**config.mk**
```make
export PLATFORM = ihp-sg13g2
export DESIGN_NAME = fifo_rd_stream_adapter
export DESIGN_NICKNAME = d
export VERILOG_FILES = /design/src/rtl/awg_fifo_pkg.sv /design/src/rtl/fifo_rd_skid_buf.sv /design/src/rtl/fifo_rd_stream_adapter.sv
export SDC_FILE = /design/constraint.sdc
export NUM_CORES = 2
export LEC_CHECK = 0
export ABC_CLOCK_PERIOD_IN_PS = 39700
export BUFFER_PORTS_ARGS = -buffer_cell sg13g2_buf_2
export CAP_MARGIN = 20
export CORE_ASPECT_RATIO = 1.2
export CORE_MARGIN = 25
export CORE_UTILIZATION = 30
export CTS_CLUSTER_DIAMETER = 80
export DETAILED_ROUTE_END_ITERATION = 10
export PLACE_DENSITY = 0.49
export SYNTH_ARGS = -nofsm -noshare
export SYNTH_HDL_FRONTEND = slang
export SYNTH_SLANG_ARGS = --single-unit
```
**constraint.sdc**
```tcl
create_clock -name clk -period 39.7 [get_ports clk]
set_clock_uncertainty 0.15 [all_clocks]
set_input_delay 7.94 -clock clk [delete_from_list [all_inputs] [get_ports clk]]
set_output_delay 7.94 -clock clk [all_outputs]
set_load 0.02 [all_outputs]
```
**src/rtl/awg_fifo_pkg.sv**
```systemverilog
// Shared helpers for the AWG waveform FIFO read path: lane arithmetic and
// width sanity checks used at elaboration time.
package awg_fifo_pkg;

    function automatic int lanes(input int data_w, input int out_w);
        return data_w / out_w;
    endfunction

    function automatic bit widths_ok(input int data_w, input int out_w);
        return (out_w > 0) && (data_w >= out_w) && ((data_w % out_w) == 0);
    endfunction

    // A single-lane configuration still needs a one-bit lane register.
    function automatic int lane_idx_w(input int n_lanes);
        return (n_lanes > 1) ? $clog2(n_lanes) : 1;
    endfunction

endpackage

```
**src/rtl/fifo_rd_skid_buf.sv**
```systemverilog
// Two-entry word buffer between the FIFO read port and the lane downsizer.
// Push and pop may coincide; the caller never pushes into a full buffer.
module fifo_rd_skid_buf #(
    parameter int P_DATA_WIDTH = 512
) (
    input  logic                    clk,
    input  logic                    rst,
    input  logic                    push,
    input  logic [P_DATA_WIDTH-1:0] push_data,
    input  logic                    pop,
    output logic [P_DATA_WIDTH-1:0] head,
    output logic [1:0]              occ
);

    logic [P_DATA_WIDTH-1:0] mem [2];
    logic                    wr_ptr;
    logic                    rd_ptr;

    always_ff @(posedge clk or posedge rst) begin
        if (rst) begin
            mem[0] <= '0;
            mem[1] <= '0;
            wr_ptr <= 1'b0;
            rd_ptr <= 1'b0;
            occ    <= 2'd0;
        end else begin
            if (push) begin
                mem[wr_ptr] <= push_data;
                wr_ptr      <= ~wr_ptr;
            end
            if (pop) begin
                rd_ptr <= ~rd_ptr;
            end
            case ({push, pop})
                2'b10:   occ <= occ + 2'd1;
                2'b01:   occ <= occ - 2'd1;
                default: occ <= occ;
            endcase
        end
    end

    assign head = mem[rd_ptr];

endmodule

```
**src/rtl/fifo_rd_stream_adapter.sv**
```systemverilog
// Drains the waveform FIFO read port into a valid/ready beat stream, splitting
// each FIFO word into P_OUT_WIDTH lanes (lane 0 = LSBs) and counting underruns.
module fifo_rd_stream_adapter
    import awg_fifo_pkg::*;
#(
    parameter int P_DATA_WIDTH = 512,
    parameter int P_OUT_WIDTH  = 128,
    parameter int P_CNT_WIDTH  = 16
) (
    input  logic                    clk,
    input  logic                    rst,
    input  logic [P_DATA_WIDTH-1:0] fifo_dout,
    input  logic                    fifo_empty,
    output logic                    fifo_rd_en,
    output logic [P_OUT_WIDTH-1:0]  m_data,
    output logic                    m_valid,
    input  logic                    m_ready,
    input  logic                    clr_cnt,
    output logic [P_CNT_WIDTH-1:0]  underrun_cnt,
    output logic                    underrun
);

    localparam int R  = lanes(P_DATA_WIDTH, P_OUT_WIDTH);
    localparam int LW = lane_idx_w(R);

    if (!widths_ok(P_DATA_WIDTH, P_OUT_WIDTH)) begin : g_bad_width
        $error("fifo_rd_stream_adapter: P_OUT_WIDTH must divide P_DATA_WIDTH");
    end

    logic                    inflight;
    logic                    started;
    logic                    handshake;
    logic                    last_lane;
    logic                    pop;
    logic [LW-1:0]           lane;
    logic [1:0]              occ;
    logic [2:0]              pending;
    logic [31:0]             lane_shift;
    logic [P_DATA_WIDTH-1:0] head;

    fifo_rd_skid_buf #(
        .P_DATA_WIDTH(P_DATA_WIDTH)
    ) u_skid (
        .clk      (clk),
        .rst      (rst),
        .push     (inflight),
        .push_data(fifo_dout),
        .pop      (pop),
        .head     (head),
        .occ      (occ)
    );

    assign m_valid    = (occ != 2'd0);
    assign handshake  = m_valid && m_ready;
    assign last_lane  = (lane == LW'(R - 1));
    assign pop        = handshake && last_lane;
    assign lane_shift = 32'(lane) * 32'(P_OUT_WIDTH);
    assign m_data     = P_OUT_WIDTH'(head >> lane_shift);

    // Words already buffered or on their way, minus the one leaving now; a
    // new read is only issued when its data is guaranteed a free slot.
    assign pending    = {1'b0, occ} + {2'b00, inflight} - {2'b00, pop};
    assign fifo_rd_en = !rst && !fifo_empty && (pending < 3'd2);

    always_ff @(posedge clk or posedge rst) begin
        if (rst) begin
            inflight <= 1'b0;
            lane     <= '0;
        end else begin
            inflight <= fifo_rd_en;
            if (handshake) begin
                lane <= last_lane ? '0 : lane + LW'(1);
            end
        end
    end

    // Starvation only counts once the stream has delivered its first beat.
    always_ff @(posedge clk or posedge rst) begin
        if (rst) begin
            started      <= 1'b0;
            underrun     <= 1'b0;
            underrun_cnt <= '0;
        end else if (clr_cnt) begin
            started      <= 1'b0;
            underrun     <= 1'b0;
            underrun_cnt <= '0;
        end else begin
            if (handshake) begin
                started <= 1'b1;
            end
            if (started && m_ready && !m_valid) begin
                underrun <= 1'b1;
                if (underrun_cnt != '1) begin
                    underrun_cnt <= underrun_cnt + P_CNT_WIDTH'(1);
                end
            end
        end
    end

endmodule
```
# Word-level counts from Yosys, hierarchy flattened
# Index checks and enable logic that the tools add are counted.
# word_totals
memories	0
inputBits	517
out_inout_bits	147
ram_bits	0
rom_bits	0
latch_bits	0
regBits	1049
# op_classes
div	0
eq_ne	4
n_addsub	6
shift	1
reduce_logical	16
mul	0
order_cmp	4
mux	15
bitwise	4
# ops
operator	count
512-bit two-way mux	4
1024-bit bitwise mux	1
512-bit demux with 1-bit select	1
512-bit by 9-bit right shift with 128-bit output	1
16-bit two-way mux	3
16-bit by 1-bit adder with 16-bit output, second input constant	1
16-bit inequality test, second input constant	1
2-bit nonzero test	5
1-bit logical AND	7
2-bit by 1-bit adder with 2-bit output, second input constant	2
2-bit == test, second input constant	2
2-bit >= comparator, second input constant	2
1-bit two-way mux	4
1-bit NOT with 2-bit output	2
2-bit case mux with 2 select lines	1
2-bit by 1-bit adder with 3-bit output	1
1-bit zero test	3
3-bit by 2-bit less-than comparator with 1-bit output, second input constant	1
3-bit by 1-bit subtractor with 3-bit output	1
2-bit by 1-bit == test with 1-bit output, second input constant	1
2-bit by 1-bit less-than comparator with 1-bit output, second input constant	1
2-bit two-way mux	1
1-bit NOT	2
2-bit AND reduction	1
2-bit by 1-bit subtractor with 2-bit output, second input constant	1

# Logic depth before layout (Yosys ltp)
# logic_depth
word_depth	6
ltp_mapped	7

# By module
# Synthesis repeated with hierarchy kept, for this count alone.
# hier_totals
hier_cells	3036
area_unflattened_um2	89633.1
# by_module_without_submodules
mod	seq_area_each_um2	cells_each	area_each_um2	n_inst
fifo_rd_skid_buf	50360.5	2754	82479.0	1
fifo_rd_stream_adapter	1028.8	282	7154.2	1

# Least setup slack after synthesis
# OpenSTA, ideal clock, no wires.
# synth_path
kind	input -> output
start	in m_ready
end	out fifo_rd_en
t_arrival_ns	8.536
cell_stages	5
slack_ns	23.074
n_path_buf	1
path_cell_list	nand3_1 buf_1 o21ai_1 a22oi_1 nor3_1
# synth_via
elab_chain_cells	5
# synth_lines
element	line	text
from (decl)	fifo_rd_stream_adapter.sv:17	input logic m_ready,
1-bit logical AND	fifo_rd_stream_adapter.sv:54	assign handshake = m_valid && m_ready;
1-bit logical AND	fifo_rd_stream_adapter.sv:56	assign pop = handshake && last_lane;
3-bit by 1-bit subtractor with 3-bit output	fifo_rd_stream_adapter.sv:62	assign pending = {1'b0, occ} + {2'b00, inflight} - {2'b00, pop};
3-bit by 2-bit less-than comparator with 1-bit output	fifo_rd_stream_adapter.sv:63	assign fifo_rd_en = !rst && !fifo_empty && (pending < 3'd2);
1-bit logical AND	fifo_rd_stream_adapter.sv:63	
to (decl)	fifo_rd_stream_adapter.sv:14	output logic fifo_rd_en,
# Every way passes these cells.

# Worst setup path after layout
# Ends and elaborated chain as after synthesis.

==> results.sh <==
export IMPL_netlist_instances=2783
export IMPL_dr_max_layer_used="Metal5"
export IMPL_clkTransAtPathRegs_ps=20
export IMPL_vdd_drop_max_uv=588
export IMPL_rows=154
export IMPL_grt_pass1_vias=31500
export IMPL_vias=26800
export IMPL_multi_input_area_sq_um=31700
export IMPL_synth_comb_area_leader="multiplexers"
export IMPL_cts_root_buf="buf_16"
export IMPL_power_total_w=0.00482
export IMPL_core_area_sq_um=283000
export IMPL_period_share_pct=43.4
export IMPL_max_stage_delay_ps=280
export IMPL_initial_utilization_pct=30.1
export IMPL_fillers=16900
export IMPL_post_cts_setup_buffers=0
export IMPL_die_w_um=537
export IMPL_synth_top_area_share_pct=60.3
export IMPL_hp_class="flop to flop"
export IMPL_sw_frac_of_total_pct=23.6
export IMPL_endpoint_kind="output pin"
export IMPL_path_max_fanout=6
export IMPL_worst_ep_required_time_ps=31610
export IMPL_timing_final_ws_setup_ps=22480
export IMPL_place_congestion=0.626
export IMPL_cts_sinks=1049
export IMPL_setup_viol=0
export IMPL_maxCapViolations=0
export IMPL_drc=0
export IMPL_crit_path_top_delay_cell="a22oi_1"
export IMPL_wl_metal2_mm=102
export IMPL_violations="fanout limit"
export IMPL_gr_total_overflow=0
export IMPL_ys_ff_latch=1049
export IMPL_cp_arrival_ps=9130
export IMPL_wirelength_mm=211
export IMPL_htreeDepth=5
export IMPL_max_slew_margin_pct=82.7
export IMPL_dp_worst_setup_slack_ps=22440
export IMPL_synth_top_cells_by_count="1,159 x mux2_1, 1,049 x dfrbpq_1, 256 x mux4_1, 131 x buf_2, 43 x buf_1"
export IMPL_nNetsFinal=4383
export IMPL_comb_power_share_pct=29.6
export IMPL_period_minus_slack_ps=17220
export IMPL_syn2layout_area_growth_pct=18.9
export IMPL_vias_per_cell=6.91
export IMPL_instances_no_fill=3886
export IMPL_maxSlewViolCount=0
export IMPL_yosys_area_share_simple_pct=0.747
export IMPL_dieArea_sq_um=340000
export IMPL_synth_nets=3300
export IMPL_synth_top_area_cell="dfrbpq_1"
export IMPL_tightest_slew_ps=435
export IMPL_avgRoutedWirePerCell_um=54.4
export IMPL_hpwl_mm=171
export IMPL_crit_chain="buf_2, nand3_1, o21ai_1, a22oi_1, nor3_1, buf_2"
export IMPL_rsz0062_at_grt="false"
export IMPL_hold_violations=0
export IMPL_p_int_w=0.00367
export IMPL_status="finished, violations left"
export IMPL_r2r_slack_ps=36110
export IMPL_synth_compound_area_share_pct=0.204
export IMPL_metal3WireLength_mm=107
export IMPL_yosysMostFrequentCell="mux2_1"
export IMPL_dp_cells=3680
export IMPL_ys_seq_area_share_pct=60.3
export IMPL_p_clk_share_pct=22.3
export IMPL_final_seq_area_sq_um=51400
export IMPL_cts_buffer_depth=4
export IMPL_syn_area_sq_um=85200
export IMPL_antenna_found_initial=19
export IMPL_start_kind="primary input"
export IMPL_p_leak_nw=12200
export IMPL_grt_usage_pct=7.83
export IMPL_yosysWarnings=1
export IMPL_synth_distinct_cells=26
export IMPL_grt_first_pass_wirelength_mm=292
export IMPL_p_sw_w=0.00114
export IMPL_synthMuxAreaShare_pct=36.1
export IMPL_cts_tree="built"
export IMPL_tap_cells=0
export IMPL_power_frac_seq_pct=48.1
export IMPL_grt_start_max_net_pins=17
export IMPL_dieHeight_um=634
export IMPL_cts_hold_buf=0
export IMPL_syn_area_per_cell_sq_um=30.6
export IMPL_insertion_delay_ps=430
export IMPL_io_pins=664
export IMPL_first_pass_iters=4
export IMPL_tns_ps=0
export IMPL_ys_flop_type="dfrbpq_1"
export IMPL_drive_above_1_share_pct=22.2
export IMPL_fmax_mhz=58.1
export IMPL_drv_fanout=1
export IMPL_crit_type="primary input to output pin"
export IMPL_cp_common_cell="buf_2"
export IMPL_ant_nets=0
export IMPL_powerDensity_nw_per_um2=47.6
export IMPL_synth_area_leaders="dfrbpq_1 60%, mux2_1 25%, mux4_1 11%, buf_2 1.4%, buf_4 0.61%"
export IMPL_drtIter0Drc=930
export IMPL_numCtsBuffers=184
export IMPL_wl_metal4_mm=1.89
export IMPL_ctsResizeCount=0
export IMPL_portBuffers=663
export IMPL_synth_xor_area_share_pct=0.0852
==> logic make-up (layout without fill, tap and decap cells) <==
| logic type | after synthesis | count (layout) |
|---|---|---|
| compound gates | 18 | 18 |
| xor+xnor | 5 | 5 |
| buf+inv | 227 | 1326 |
| flops | 1049 | 1049 |
| mux | 1415 | 1415 |
| other cells | 0 | 4 |
| simple gates | 69 | 69 |
==> through the flow <==
step	util [%]	cell area [sq um]	hold WS [ps]
3_3_place_gp	32.7	92400	120
4_1_cts	35.8	101000	131
3_5_place_dp	32.7	92400	124
2_1_floorplan	-	85200	109
5_1_grt	35.8	101000	148
6_report	35.8	101000	127
==> worst max-delay path, delay by kind of cell <==
kind | cells | cell delay [ps]
compound gates | 2 | 460
buf+inv | 2 | 270
simple gates | 2 | 460
==> path summary, 6_finish.rpt <==
| kind | end | cells after the start | startpoint |
|---|---|---|---|
| max in group asynchronous | u_skid.mem[401]$_DFFE_PP0P_ | 10 | rst |
| min reg2reg | u_skid.wr_ptr$_DFFE_PP0P_ | 1 | u_skid.wr_ptr$_DFFE_PP0P_ |
| min | u_skid.wr_ptr$_DFFE_PP0P_ | 1 | u_skid.wr_ptr$_DFFE_PP0P_ |
| max reg2reg | u_skid.mem[839]$_DFFE_PP0P_ | 10 | inflight$_DFF_PP0_ |
| min in group asynchronous | u_skid.mem[509]$_DFFE_PP0P_ | 2 | rst |
| max | fifo_rd_en | 6 | m_ready |
==> area by class of cell <==
class,count,share of cell area [%]
Clock inverter,7,0.0412
Sequential cell,1049,50.7
Multi-Input combinational cell,1507,31.3
Antenna cell,4,0.0215
Clock buffer,195,8.73
Timing Repair Buffer,1109,9.13
Inverter,15,0.0806
==> metal layers <==
layer,vias to the layer above,track usage (%)
Metal2,12800,16.9
Metal1,13800,-
Metal3,177,14.3
Metal4,38,0.202
Metal5,-,0
==> registers in the layout, summed over array words and instances (netlist names) <==
| register | flops |
|---|---|
| underrun | 1 |
| u_skid.mem | 1024 |
| u_skid.occ | 2 |
| inflight | 1 |
| underrun_cnt | 16 |
| lane | 2 |
| u_skid.wr_ptr | 1 |
| started | 1 |
| u_skid.rd_ptr | 1 |
==> layout by cell type (no fill, tap or decap), types with 3 or more instances in the layout <==
| master | synthesis | layout |
|---|---|---|
| a21oi_1 | 13 | 13 |
| and2_1 | 6 | 6 |
| antennanp | 0 | 4 |
| buf_1 | 43 | 446 |
| buf_16 | 0 | 195 |
| buf_2 | 131 | 663 |
| dfrbpq_1 | 1049 | 1049 |
| inv_1 | 15 | 20 |
| mux2_1 | 1159 | 1159 |
| mux4_1 | 256 | 256 |
| nand2_1 | 7 | 7 |
| nand3_1 | 7 | 7 |
| nand4_1 | 9 | 9 |
| nor2_1 | 12 | 12 |
| nor2b_1 | 9 | 9 |
| nor3_1 | 8 | 8 |
| nor4_1 | 7 | 7 |
| xnor2_1 | 3 | 3 |
==> power groups by stage <==
stage | clock network [W] | logic, W | registers, W
finish | 0.00107 | 0.00143 | 0.00232
global route | 0.00111 | 0.00154 | 0.00236
CTS | 0.00107 | 0.00146 | 0.00233
detailed placement | 0 | 0.00145 | 0.00233
global placement | 0 | 0.00145 | 0.00233
floorplan | 0 | 0.00103 | 0.00238
(Power assumes the default switching activity.)
